## config.mk

```make
export PLATFORM = asap7
export DESIGN_NAME = store_split_ctrl
export DESIGN_NICKNAME = d
export VERILOG_FILES = /design/src/rtl/store_split_ctrl.sv
export SDC_FILE = /design/constraint.sdc
export NUM_CORES = 1
export LEC_CHECK = 0
export ABC_CLOCK_PERIOD_IN_PS = 215
export BUFFER_PORTS_ARGS = -buffer_cell BUFx2_ASAP7_75t_R
export CORE_ASPECT_RATIO = 1.1
export CORE_MARGIN = 0.75
export CORE_UTILIZATION = 45
export CORNER = BC
export CTS_CLUSTER_SIZE = 30
export DETAILED_ROUTE_END_ITERATION = 16
export PLACE_DENSITY = 0.72
export SLEW_MARGIN = 10
export SYNTH_ARGS = -nofsm -noshare
export SYNTH_HDL_FRONTEND = slang
export SYNTH_SLANG_ARGS = --single-unit
```

## constraint.sdc

```tcl
# times in ps, capacitances in fF
create_clock -name clk -period 215 [get_ports clk]
set_input_delay 21.5 -clock clk [delete_from_list [all_inputs] [get_ports clk]]
set_output_delay 21.5 -clock clk [all_outputs]
set_load 1 [all_outputs]
```

## src/rtl/store_split_ctrl.sv

```systemverilog
// Store write sequencer: aligns a store to byte lanes and emits one or two word beats to the DM port.
// Latency 1 from acceptance to mem_req; each beat held until mem_ack; st_ready low while busy or pulsing st_done.
module store_split_ctrl #(
    parameter bit SPLIT_EN = 1'b1,
    parameter int ADDR_W   = 32
) (
    input  logic              clk,
    input  logic              rst,
    input  logic              st_valid,
    output logic              st_ready,
    input  logic [ADDR_W-1:0] st_addr,
    input  logic [31:0]       st_data,
    input  logic [1:0]        st_size,
    output logic              mem_req,
    input  logic              mem_ack,
    output logic [ADDR_W-1:0] mem_addr,
    output logic [31:0]       mem_wdata,
    output logic [3:0]        mem_wstrb,
    output logic              st_done,
    output logic              misalign_err,
    output logic              busy
);

    localparam logic [1:0] ST_IDLE  = 2'd0;
    localparam logic [1:0] ST_BEAT0 = 2'd1;
    localparam logic [1:0] ST_BEAT1 = 2'd2;

    logic [1:0]        state_q, state_d;
    logic [ADDR_W-1:0] addr_q, addr_d;
    logic [31:0]       wdata_q, wdata_d;
    logic [3:0]        wstrb_q, wstrb_d;
    logic [31:0]       hi_data_q, hi_data_d;
    logic [3:0]        hi_strb_q, hi_strb_d;
    logic              done_q, done_d;
    logic              err_q, err_d;

    logic [3:0]  size_mask;
    logic [31:0] data_mask;
    logic [7:0]  strb_full;
    logic [63:0] data_full;
    logic        crossing;
    logic        illegal;

    // Upper lanes of st_data are masked so unstrobed lanes of wdata stay zero.
    always_comb begin
        size_mask = 4'b0000;
        data_mask = 32'h0000_0000;
        case (st_size)
            2'b00: begin size_mask = 4'b0001; data_mask = 32'h0000_00ff; end
            2'b01: begin size_mask = 4'b0011; data_mask = 32'h0000_ffff; end
            2'b10: begin size_mask = 4'b1111; data_mask = 32'hffff_ffff; end
            default: begin size_mask = 4'b0000; data_mask = 32'h0000_0000; end
        endcase
        strb_full = {4'b0000, size_mask} << st_addr[1:0];
        data_full = {32'h0000_0000, st_data & data_mask} << {st_addr[1:0], 3'b000};
        crossing  = |strb_full[7:4];
        illegal   = (st_size == 2'b11);
    end

    always_comb begin
        state_d   = state_q;
        addr_d    = addr_q;
        wdata_d   = wdata_q;
        wstrb_d   = wstrb_q;
        hi_data_d = hi_data_q;
        hi_strb_d = hi_strb_q;
        done_d    = 1'b0;
        err_d     = 1'b0;
        case (state_q)
            ST_IDLE: begin
                if (st_valid && st_ready) begin
                    if (illegal || (crossing && !SPLIT_EN)) begin
                        done_d = 1'b1;
                        err_d  = 1'b1;
                    end else begin
                        state_d   = ST_BEAT0;
                        addr_d    = {st_addr[ADDR_W-1:2], 2'b00};
                        wdata_d   = data_full[31:0];
                        wstrb_d   = strb_full[3:0];
                        hi_data_d = data_full[63:32];
                        hi_strb_d = strb_full[7:4];
                    end
                end
            end
            ST_BEAT0: begin
                if (mem_ack) begin
                    if (|hi_strb_q) begin
                        state_d = ST_BEAT1;
                        addr_d  = addr_q + ADDR_W'(4);
                        wdata_d = hi_data_q;
                        wstrb_d = hi_strb_q;
                    end else begin
                        state_d = ST_IDLE;
                        done_d  = 1'b1;
                    end
                end
            end
            ST_BEAT1: begin
                if (mem_ack) begin
                    state_d = ST_IDLE;
                    done_d  = 1'b1;
                end
            end
            default: state_d = ST_IDLE;
        endcase
    end

    always_ff @(posedge clk or posedge rst) begin
        if (rst) begin
            state_q   <= ST_IDLE;
            addr_q    <= '0;
            wdata_q   <= '0;
            wstrb_q   <= '0;
            hi_data_q <= '0;
            hi_strb_q <= '0;
            done_q    <= 1'b0;
            err_q     <= 1'b0;
        end else begin
            state_q   <= state_d;
            addr_q    <= addr_d;
            wdata_q   <= wdata_d;
            wstrb_q   <= wstrb_d;
            hi_data_q <= hi_data_d;
            hi_strb_q <= hi_strb_d;
            done_q    <= done_d;
            err_q     <= err_d;
        end
    end

    // No acceptance during the st_done cycle, so stores never overlap their completion.
    assign st_ready     = (state_q == ST_IDLE) && !done_q;
    assign busy         = ~st_ready;
    assign mem_req      = (state_q != ST_IDLE);
    assign mem_addr     = addr_q;
    assign mem_wdata    = wdata_q;
    assign mem_wstrb    = wstrb_q;
    assign st_done      = done_q;
    assign misalign_err = err_q;

endmodule

```

======== After elaboration in Yosys (flattened, before gate mapping) ========
Cells that the tools add are included.
word-level totals
  logic and storage cells ................. 65
  bits in latches ......................... 0
  memories ................................ 0
  bits in registers ....................... 108
  bits in writable memories ............... 0
  memory bits (read-only) ................. 0
  input port bits ......................... 70
  output and inout bits ................... 73
cells by class
  add/sub/neg operators ................... 1
  order comparisons ....................... 0
  multipliers ............................. 0
  divide/modulo/power cells ............... 0
  mux-type cells .......................... 30
  shifts and indexed selects .............. 2
  reduce and logical (&&, ||, !) cells .... 11
  bitwise operators ....................... 3
  equal/unequal tests ..................... 10
operators with widths
  operator                 count
  $mux W32                 8
  $pmux W32 S2             2
  $pmux W32 S3             1
  $shl A32 B5 Y64          1
  $add A32 B3 Y32 const B  1
  $and A32 B32 Y32         1
  $mux W4                  4
  $pmux W4 S3              1
  $mux W2                  5
  $ne A2 B2 Y1 const B     5
  $pmux W4 S2              1
  $shl A4 B2 Y8            1
  $eq A2 B2 Y1 const B     3
  $mux W1                  6
  $pmux W2 S3              1
  $reduce_and A5 Y1        1
  $eq A2 B1 Y1 const B     2
  $logic_not A2 Y1         2
  $reduce_and A4 Y1        1
  $reduce_bool A2 Y1       2
  $reduce_or A4 Y1         1
  $pmux W1 S3              1
  $reduce_and A3 Y1        1
  $logic_and A1 B1 Y1      2
  2 further kinds          3

======== Longest topological paths before layout ========
Gate-level depths: netlist of the first run.
  depth after elaboration ................. 7
  depth in mapped cells ................... 8
  depth with buffers taken out ............ 5

======== Worst setup path before layout of the first run ========
OpenSTA, ideal clock, no wires.
  path kind ............................... flip-flop to flip-flop
  from .................................... reg addr_q[3] (netlist: mem_addr[3])
  to ...................................... reg addr_q[17] (netlist: mem_addr[17])
  setup time .............................. 14.8 ps
  cell stages (with the launch flop) ...... 7
  data arrival time ....................... 205.9 ps
  clock period less this slack ............ 220.7 ps
  buffers on the path ..................... 1
  setup slack ............................. -5.7 ps
  cell sequence ........................... DFFASRHQNx1 OR4x1 OR3x2 BUFx4f NOR2x1 AND5x1 AO221x2
on the way
  cells in the longest elaborated chain, start to end .. 4
RTL lines
  what                      RTL line  text
  start: declaration        29        logic [ADDR_W-1:0] addr_q, addr_d;
  start signal: assignment  120       addr_q <= addr_d;
  $add A32 B3 Y32           89        addr_d = addr_q + ADDR_W'(4);
  $mux W32                  87        if (|hi_strb_q) begin
  $mux W32                  86        if (mem_ack) begin
  $pmux W32 S2              69        case (state_q)
No other way between the ends. The select of a mux whose other input is x is not followed.
A chain may end at the register's enable or synchronous reset.

======== Worst setup path after layout of the first run ========
  from .................................... reg addr_q[21] (netlist: mem_addr[21])
  to ...................................... reg addr_q[29] (netlist: mem_addr[29])
The elaborated chain is that of the path after synthesis.

==> results.md, run 1 <==
- Inserted Clock Buffers: 9
- Core area: 181 sq um
- Max_slew headroom: 0.757
- Logic pwr share: 0.548
- CP Data Arrival Time: 256 ps
- Largest net degree at the start of global routing: 50
- H-tree levels: 3
- Layout area overhead: 30.7%
- CTS tree: done
- GRT Resource Usage Total: 0.121
- Latest clock arrival within the worst-skew pair: 50 ps
- TritonRoute pass-1 iters: 4
- Rows: 52
- Yosys warns: 1
- CTS clk-pin slew, worst paths: 22 ps
- Drt total wl: 2260 um
- Fin util: 0.599
- Most frequent cells in the layout: 216 x BUFx2, 107 x INVx1, 97 x DFFASRHQNx1, 97 x TIEHIx1, 67 x AO21x1
- Worst setup path endpoint: mem_addr[29]
- DRC: 0
- Flops & latches, synth: 97
- Crit path max fanout: 7
- Setup TNS: 0 ps
- Multi-input logic area: 38.0 sq um
- Routed WL per cell: 2.19 um
- Antenna Nets Post-Route: 0
- Initial DRC Count: 296
- Clock sinks: 97
- Final setup viols: 0
- Vias: 7660
- Async S/R FF share, synth: 1.00
- Worst EP required: 260 ps
- Hold Path Class: in2reg
- NetSw: 1.32 mW
- Sequential Area: 36.8 sq um
- Clock buffer depth: 2
- Seq pwr share: 0.341
- Vias in the first global route: 7198
- Most common cell after layout, fill and taps aside: BUFx2
- Worst Setup SP: mem_addr[21]
- Pint: 2.10 mW
- Status: complete, no violations
- Final Hold Viols: 0
- Post-DR vias/cell: 7.39
- Worst r2r dst: mem_addr[29]
- Cell Area, Synth: 83.0 sq um
- Critical path type: reg2reg
- Sequential area share after synthesis: 0.443
- Final Cell Area: 108 sq um
- Ant. Diodes: 0
- Overflow after GRT: 0
- Max Cap Violations: 0
- Initial Utilization: 0.458
- Final min period: 212 ps
- Top FF cell, synth: DFFASRHQNx1
- Leak pwr: 52.2 nW
- FMAX: 4730 MHz
- Placer Congestion: 0.574
- Fillers: 997
- Final setup skew: 3.71 ps
- Pwr/cell area: 31500 mW/mm^2
- RSZ-0062 raised after global routing: no
- Die area: 228 sq um
- Clock power share: 0.111
- Measured slew at the worst slew-check pin: 77.8 ps
- Syn_area_per_cell: 0.136 sq um
- R2R depth: 5
- Root Driver: BUFx4
- Post-synthesis cell count: 609
- Cell variety after synth: 37
- Die height: 15.7 um
- Sw frac: 0.386
- Crit path launch type: flop
- Port bufs: 140
- CP Capture Type: flop
- Final period util: 0.984
- Proportion of layout cells with a drive suffix above 1: 0.402
- Max rail drop VDD: 7.09 mV
- Area of placed instances: 101 sq um
- Global-route wire length before repair: 3530 um
- Post-DP HPWL: 1620 um
- Nets@finish: 999
- Count of pins over their slew limit: 0
- Reg-to-Reg Start: mem_addr[21]
- I/O pin cnt: 143
- Hold_sp: st_addr[26]
- R2R setup slack: 3 ps
- Chip Width: 14.5 um
-- kinds of logic after synthesis --
family	synth area share
buffers and inverters	0.100
AO/OA/AOI/OAI	0.285
other	0.00105
flip-flops	0.443
AND/OR/NAND/NOR	0.171
-- registers in the layout, indices dropped and copies added (netlist names) --
signal / cells
mem_addr: 30
st_done: 1
hi_data_q: 24
hi_strb_q: 3
mem_wstrb: 4
misalign_err: 1
mem_wdata: 32
state_q: 2
-- per-layer routing --
metal | track usage | up-vias | routed length, um
M6 | 0 | 0 | 0
M5 | 0.0407 | 0 | 104
M7 | 0 | - | 0
M1 | - | 2726 | -
M2 | 0.269 | 4118 | 759
M4 | 0.0336 | 129 | 283
M3 | 0.249 | 687 | 1120
-- worst max-delay path, stage by stage (launching register included) --
cell and delay (ps):
DFFASRHQNx1 51, OR4x1 34, OR5x1 40, OR3x2 35, OA211x2 25, OR3x1 21
-- stage by stage --
stage,hold WS (ps),std cells,setup slack (ps),power (mW)
finish,2.11,1036,3.39,3.42
global route,0.0501,1036,1.77,3.54
CTS,0.476,1035,3.11,3.41
detailed placement,32.2,946,7.70,3.01
global placement,31.8,946,11.8,2.99
floorplan,22.1,706,-0.786,2.47
-- power by group through the flow --
stage	logic, mW	registers (mW)	clock network, mW
floorplan	1.27	1.20	0
global placement	1.81	1.18	0
detailed placement	1.83	1.19	0
CTS	1.86	1.17	0.383
global route	1.96	1.18	0.401
finish	1.87	1.17	0.380
-- cell usage after synthesis, types with 2 or more instances --
master | n | area [sq um]
AND2x2 | 26 | 2.27
AND3x1 | 34 | 2.97
AND4x1 | 18 | 1.84
AND5x1 | 3 | 0.350
AO21x1 | 67 | 5.86
AO221x1 | 30 | 4.37
AO222x2 | 9 | 1.57
AO22x1 | 21 | 2.76
AO32x1 | 17 | 1.98
AOI21x1 | 4 | 0.467
AOI22x1 | 3 | 0.437
BUFx2 | 42 | 3.06
BUFx3 | 5 | 0.437
DFFASRHQNx1 | 97 | 36.8
INVx1 | 108 | 4.72
NAND2x1 | 6 | 0.525
NOR2x1 | 8 | 0.700
NOR3x1 | 3 | 0.481
OA211x2 | 16 | 1.87
OA21x2 | 26 | 2.65
OAI21x1 | 10 | 1.17
OR2x2 | 6 | 0.525
OR3x1 | 23 | 2.01
OR3x2 | 4 | 0.408
OR4x1 | 7 | 0.714
OR4x2 | 4 | 0.467
OR5x1 | 2 | 0.233
-- worst min path at each step --
stage / to / slack, ps / cells after the start
global route: mem_addr[29] / 0.05 / 3
floorplan: mem_addr[3] / 22 / 2
global placement: mem_wdata[17] / 32 / 2
CTS: st_done / 0.5 / 3
detailed placement: mem_wdata[8] / 32 / 2
finish: mem_addr[26] / 2 / 3
-- cell type report --
| cell class | instances | area share |
|---|---|---|
| Multi-Input combinational cell | 354 | 0.350 |
| Sequential cell | 97 | 0.339 |
| Timing Repair Buffer | 260 | 0.186 |
| Inverter | 108 | 0.0437 |
| Tie cell | 99 | 0.0399 |
| Tap cell | 104 | 0.0280 |
| Clock buffer | 12 | 0.0124 |
| Clock inverter | 2 | 0.00161 |
-- repair_timing --
action                     CTS  global route
gates resized for setup      0             1
setup endpoints to repair    0             5
setup buffers                0             1
hold buffers                75             0
hold endpoints to repair    63             0
Power figures use the tool's default switching activity.
==> run 2: changes to the inputs <==
--- a/config.mk
+++ b/config.mk
@@ -14,6 +14,7 @@
 export CTS_CLUSTER_SIZE = 30
 export DETAILED_ROUTE_END_ITERATION = 16
 export PLACE_DENSITY = 0.72
+export REMOVE_ABC_BUFFERS = 1
 export SLEW_MARGIN = 10
 export SYNTH_ARGS = -nofsm -noshare
 export SYNTH_HDL_FRONTEND = slang
==> results.md, run 2 (synthesis results as in run 1) <==
- Status: complete, no violations
- CTS clk-pin slew, worst paths: 21 ps (about the same)
- Most frequent cells in the layout: 219 x BUFx2, 107 x INVx1, 97 x DFFASRHQNx1, 97 x TIEHIx1, 67 x AO21x1
- M3 wire len: 1190 um (+6.5%)
- Inst Count DP: 951 (+0.53%)
- Layout area overhead: 31.9%
- TritonRoute pass-1 iters: 4 (unchanged)
- Chip Width: 14.5 um (unchanged)
- Crit path max fanout: 5 (-2)
- Pwr/cell area: 31800 mW/mm^2 (+0.71%)
- Critical path type: reg2reg
- Proportion of layout cells with a drive suffix above 1: 0.406 (+0.00336)
- Max rail drop VDD: 10.7 mV (+51%)
- CP Data Arrival Time: 257 ps (about the same)
- Inserted Clock Buffers: 9 (unchanged)
- Total power: 3.48 mW (+1.7%)
- Final setup skew: 3.30 ps (-0.406 ps)
- Rows: 52 (unchanged)
- Fillers: 965 (-3.2%)
- Antenna Nets Post-Route: 0 (unchanged)
- Max FFs per register: 32 (unchanged)
- Pint: 2.13 mW (+1.6%)
- FMAX: 4710 MHz (-0.29%)
- Nets@finish: 1009 (+1.0%)
- Clock buffer depth: 2 (unchanged)
- Port bufs: 140 (unchanged)
- Count of pins over their slew limit: 0 (unchanged)
- Root Driver: BUFx4
- Logic pwr share: 0.551 (+0.003)
- Initial DRC Count: 254 (-14%)
- I/O pin cnt: 143 (unchanged)
- Overflow after GRT: 0 (unchanged)
- RSZ-0062 raised after global routing: no
- Crit path launch type: flop
- Global-route wire length before repair: 3600 um (+2.1%)
- Largest net degree at the start of global routing: 43 (-14%)
- Vias in the first global route: 7289 (+1.3%)
- H-tree levels: 3 (unchanged)
- Final min period: 212 ps (+0.606 ps)
- Final worst slack: 2.78 ps (-0.606 ps)
- Die height: 15.7 um (unchanged)
- Worst hold slack: 1.93 ps (-0.172 ps)
- Initial Utilization: 0.458 (unchanged)
- Die area: 228 sq um (unchanged)
- Measured slew at the worst slew-check pin: 114 ps (+35.8 ps)
- Finished Layout Cells: 1048 (+1.2%)
- Final period util: 0.987 (+0.00282)
- Most common cell after layout, fill and taps aside: BUFx2
- Pre-CTS WS: 4.52 ps (-3.18 ps)
- Max Cap Violations: 0 (unchanged)
- Seq pwr share: 0.333 (-0.008)
- Worst EP required: 260 ps (about the same)
- Max_slew headroom: 0.645 (-0.112)
- Final setup viols: 0 (unchanged)
- Setup TNS: 0 ps (unchanged)
- Routed WL per cell: 2.22 um (+1.6%)
- Ant. Diodes: 0 (unchanged)
- Vias: 7815 (+2.0%)
- Post-DR vias/cell: 7.46 (+0.86%)
- CTS tree: done
- Clock power share: 0.116 (+0.005)
- DRC: 0 (unchanged)
- Latest clock arrival within the worst-skew pair: 49 ps (about the same)
- Final Hold Viols: 0 (unchanged)
- Post-DP HPWL: 1650 um (+2.0%)
- Post-CTS Resized: 0 (unchanged)
- Core area: 181 sq um (unchanged)
- Clock sinks: 97 (unchanged)
- Drt total wl: 2330 um (+2.7%)
- NetSw: 1.34 mW (+1.9%)
- GRT Resource Usage Total: 0.123 (+0.00259)
- Sw frac: 0.386 (+0.000693)
- M4 WL: 316 um (+12%)
- Hold Path Class: in2reg
- Placer Congestion: 0.639 (+11%)
- M2 WL: 746 um (-1.7%)
- CP Capture Type: flop
- Leak pwr: 53.4 nW (+2.3%)
-- run 2: cell count changes in the layout (fill, tap and decap cells not counted), moves of 2 or more --
cell	change
BUFx2	+3
BUFx3	+4
INVx3	+3
NOR2x2	-2
BUFx6f	+3
NOR2x1	+2
-- run 2: through the flow --
stage          area [sq um]  utilization
4_1_cts                 109        0.601
6_report                110        0.605
3_5_place_dp            102        0.562
2_1_floorplan          83.6            -
5_1_grt                 110        0.605
3_3_place_gp            102        0.562
-- run 2: layout make-up --
class                      count  area, sq um  share of cell area
tap                          104         3.03              0.0277
sequential                    97         36.8               0.336
multi-input combinational    354         37.8               0.345
inverter                     108         4.74              0.0433
timing repair buffer         270         21.1               0.193
clock inverter                 4        0.306             0.00280
tie                           99         4.33              0.0395
clock buffer                  12         1.40              0.0128
-- run 2: power groups by stage --
stage | logic, mW | clock network [mW] | registers [mW]
floorplan | 1.18 | 0 | 1.20
global placement | 1.85 | 0 | 1.17
detailed placement | 1.87 | 0 | 1.18
CTS | 1.91 | 0.404 | 1.16
global route | 2.00 | 0.423 | 1.17
finish | 1.92 | 0.403 | 1.16
-- run 2: what timing repair did --
action | 4_1_cts | 5_1_grt
setup buffers | 0 | 3
setup endpoints to repair | 0 | 4
hold buffers | 73 | 5
hold endpoints to repair | 79 | 5
-- run 2: metal layers --
layer | up-vias | track usage | part of all wire
M5 | 0 | 0.0363 | 0.031
M3 | 744 | 0.261 | 0.51
M1 | 2747 | - | -
M4 | 101 | 0.0284 | 0.14
M7 | - | 0 | 0
M2 | 4223 | 0.277 | 0.32
M6 | 0 | 0 | 0
-- run 2: path summary, 6_finish.rpt --
path                       slack [ps]  cells after the start       endpoint          start
setup reg to reg                    3                      6   mem_addr[23]   mem_addr[12]
hold / removal                      2                      3   mem_wdata[5]     st_data[5]
setup / recovery                    3                      6   mem_addr[23]   mem_addr[12]
max in group asynchronous         129                      5   hi_strb_q[2]            rst
hold reg to reg                    48                      2  hi_data_q[13]  hi_data_q[13]
min in group asynchronous           9                      4   mem_addr[27]            rst
-- run 2: critical path: stages (launching register included) --
cell and delay [ps]:
DFFASRHQNx1 48, OR4x1 32, OR4x2 40, BUFx3 19
OR3x1 23, OA211x2 23, AO221x1 22
==> run 3: changes to the inputs <==
--- a/config.mk
+++ b/config.mk
@@ -15,7 +15,6 @@
 export DETAILED_ROUTE_END_ITERATION = 16
 export PLACE_DENSITY = 0.72
 export REMOVE_ABC_BUFFERS = 1
-export SLEW_MARGIN = 10
 export SYNTH_ARGS = -nofsm -noshare
 export SYNTH_HDL_FRONTEND = slang
 export SYNTH_SLANG_ARGS = --single-unit
==> constraint.sdc (replaced) <==
# times in ps, capacitances in fF
create_clock -name clk -period 215 [get_ports clk]
set_input_delay 32.25 -clock clk [delete_from_list [all_inputs] [get_ports clk]]
set_output_delay 32.25 -clock clk [all_outputs]
set_load 1 [all_outputs]
==> results.md, run 3 (synthesis results as in run 1) <==
- Core area: 181 sq um (unchanged)
- Worst hold slack: 3.77 ps (+1.84 ps)
- Routed WL per cell: 2.26 um (+1.9%)
- Final setup viols: 0 (unchanged)
- Final setup skew: 3.64 ps (+0.343 ps)
- CTS tree: done
- Largest net degree at the start of global routing: 98 (+130%)
- Final period util: 0.985 (-0.00256)
- I/O pin cnt: 143 (unchanged)
- Initial DRC Count: 260 (+2.4%)
- Drt total wl: 2250 um (-3.1%)
- Worst EP required: 252 ps (-8 ps)
- Pre-CTS WS: 5.78 ps (+1.27 ps)
- Max FFs per register: 32 (unchanged)
- Global-route wire length before repair: 3430 um (-4.6%)
- Vias: 7458 (-4.6%)
- GRT M3 Usage: 0.254 (-0.00692)
- Antenna Nets Post-Route: 0 (unchanged)
- Most frequent cells in the layout: 172 x BUFx2, 107 x INVx1, 97 x DFFASRHQNx1, 97 x TIEHIx1, 67 x AO21x1
- GRT Resource Usage Total: 0.118 (-0.00518)
- Status: complete, no violations
- Latest clock arrival within the worst-skew pair: 49 ps (about the same)
- Crit path max fanout: 9 (+4)
- Die height: 15.7 um (unchanged)
- RSZ-0062 raised after global routing: no
- Placer Congestion: 0.607 (-5.0%)
- Leak pwr: 50.5 nW (-5.3%)
- Setup Buffers After CTS: 0 (unchanged)
- Clock sinks: 97 (unchanged)
- Measured slew at the worst slew-check pin: 152 ps (+38.4 ps)
- H-tree levels: 3 (unchanged)
- CP Capture Type: flop
- Setup TNS: 0 ps (unchanged)
- CTS clk-pin slew, worst paths: 22 ps (about the same)
- Clock buffer depth: 2 (unchanged)
- Pwr/cell area: 32600 mW/mm^2 (+2.7%)
- Die area: 228 sq um (unchanged)
- Post-DR vias/cell: 7.48 (+0.31%)
- Max rail drop VDD: 8.65 mV (-19%)
- Inserted Clock Buffers: 9 (unchanged)
- FMAX: 4720 MHz (+0.26%)
- Layout area overhead: 27.3%
- Global route hottest layer: M2
- Chip Width: 14.5 um (unchanged)
- TritonRoute pass-1 iters: 4 (unchanged)
- Port bufs: 140 (unchanged)
- Inst Count DP: 949 (-0.21%)
- Root Driver: BUFx4
- Final Hold Viols: 0 (unchanged)
- Max Cap Violations: 0 (unchanged)
- Finished Layout Cells: 997 (-4.9%)
- Proportion of layout cells with a drive suffix above 1: 0.373 (-0.0328)
- Hold Path Class: in2reg
- Count of pins over their slew limit: 0 (unchanged)
- M2 Usage GRT: 0.265 (-0.0116)
- Most common cell after layout, fill and taps aside: BUFx2
- Initial Utilization: 0.458 (unchanged)
- Final worst slack: 3.33 ps (+0.550 ps)
- Post-DP HPWL: 1590 um (-4.0%)
- Ant. Diodes: 0 (unchanged)
- Final min period: 212 ps (-0.550 ps)
- Max_slew headroom: 0.525 (-0.120)
- Nets@finish: 958 (-5.1%)
- Critical path type: reg2reg
- Overflow after GRT: 0 (unchanged)
- CP Data Arrival Time: 248 ps (-9 ps)
- Vias in the first global route: 6866 (-5.8%)
- Crit path launch type: flop
- Rows: 52 (unchanged)
- DRC: 0 (unchanged)
- Grt M4 use: 0.0240 (-0.00435)
-- run 3: worst paths after layout --
path	start	end	slack (ps)	cells past startpoint
worst min register to register	hi_data_q[10]	hi_data_q[10]	48	2
max in group asynchronous	rst	mem_addr[6]	161	3
worst max register to register	mem_addr[3]	mem_addr[20]	3	6
worst max-delay path	mem_addr[3]	mem_addr[20]	3	6
worst min-delay path	st_addr[22]	mem_addr[22]	4	3
min in group asynchronous	rst	mem_addr[27]	4	3
-- run 3: critical path: stages (launching register included) --
cell,delay (ps)
DFFASRHQNx1,46
OR4x1,31
OR3x2,38
BUFx6f,21
NOR2x1,16
AND5x1,32
OR3x2,14
-- run 3: stage by stage --
| stage | instance area [sq um] | total power, mW | util |
|---|---|---|---|
| 2_1_floorplan | 83.6 | 2.38 | - |
| 6_report | 106 | 3.45 | 0.583 |
| 5_1_grt | 106 | 3.56 | 0.583 |
| 3_5_place_dp | 102 | 3.03 | 0.561 |
| 3_3_place_gp | 102 | 3.01 | 0.561 |
| 4_1_cts | 106 | 3.44 | 0.583 |
-- run 3: metal layers --
| metal | vias to the layer above | share of wire | wire length, um |
|---|---|---|---|
| M1 | 2645 | - | - |
| M2 | 4045 | 0.34 | 760 |
| M3 | 671 | 0.50 | 1140 |
| M4 | 97 | 0.12 | 275 |
| M5 | 0 | 0.035 | 79 |
| M6 | 0 | 0 | 0 |
| M7 | - | 0 | 0 |
-- run 3: power breakdown --
group	switching, mW	internal, mW	leakage (nW)
clock	0.237	0.173	1.35
sequential	0.147	1.01	10.7
combinational	0.951	0.925	38.5
-- run 3: cell type report --
type / count / area (sq um)
Clock buffer: 12 / 1.44
Clock inverter: 4 / 0.306
Fill cell: 994 / 75.5
Inverter: 108 / 4.74
Multi-Input combinational cell: 354 / 37.8
Sequential cell: 97 / 36.8
Tap cell: 104 / 3.03
Tie cell: 99 / 4.33
Timing Repair Buffer: 219 / 17.2
-- run 3: timing repair --
item	CTS	global route
gates resized for setup	0	1
hold buffers	31	1
hold endpoints to repair	30	1
endpoints found under the setup margin	0	6
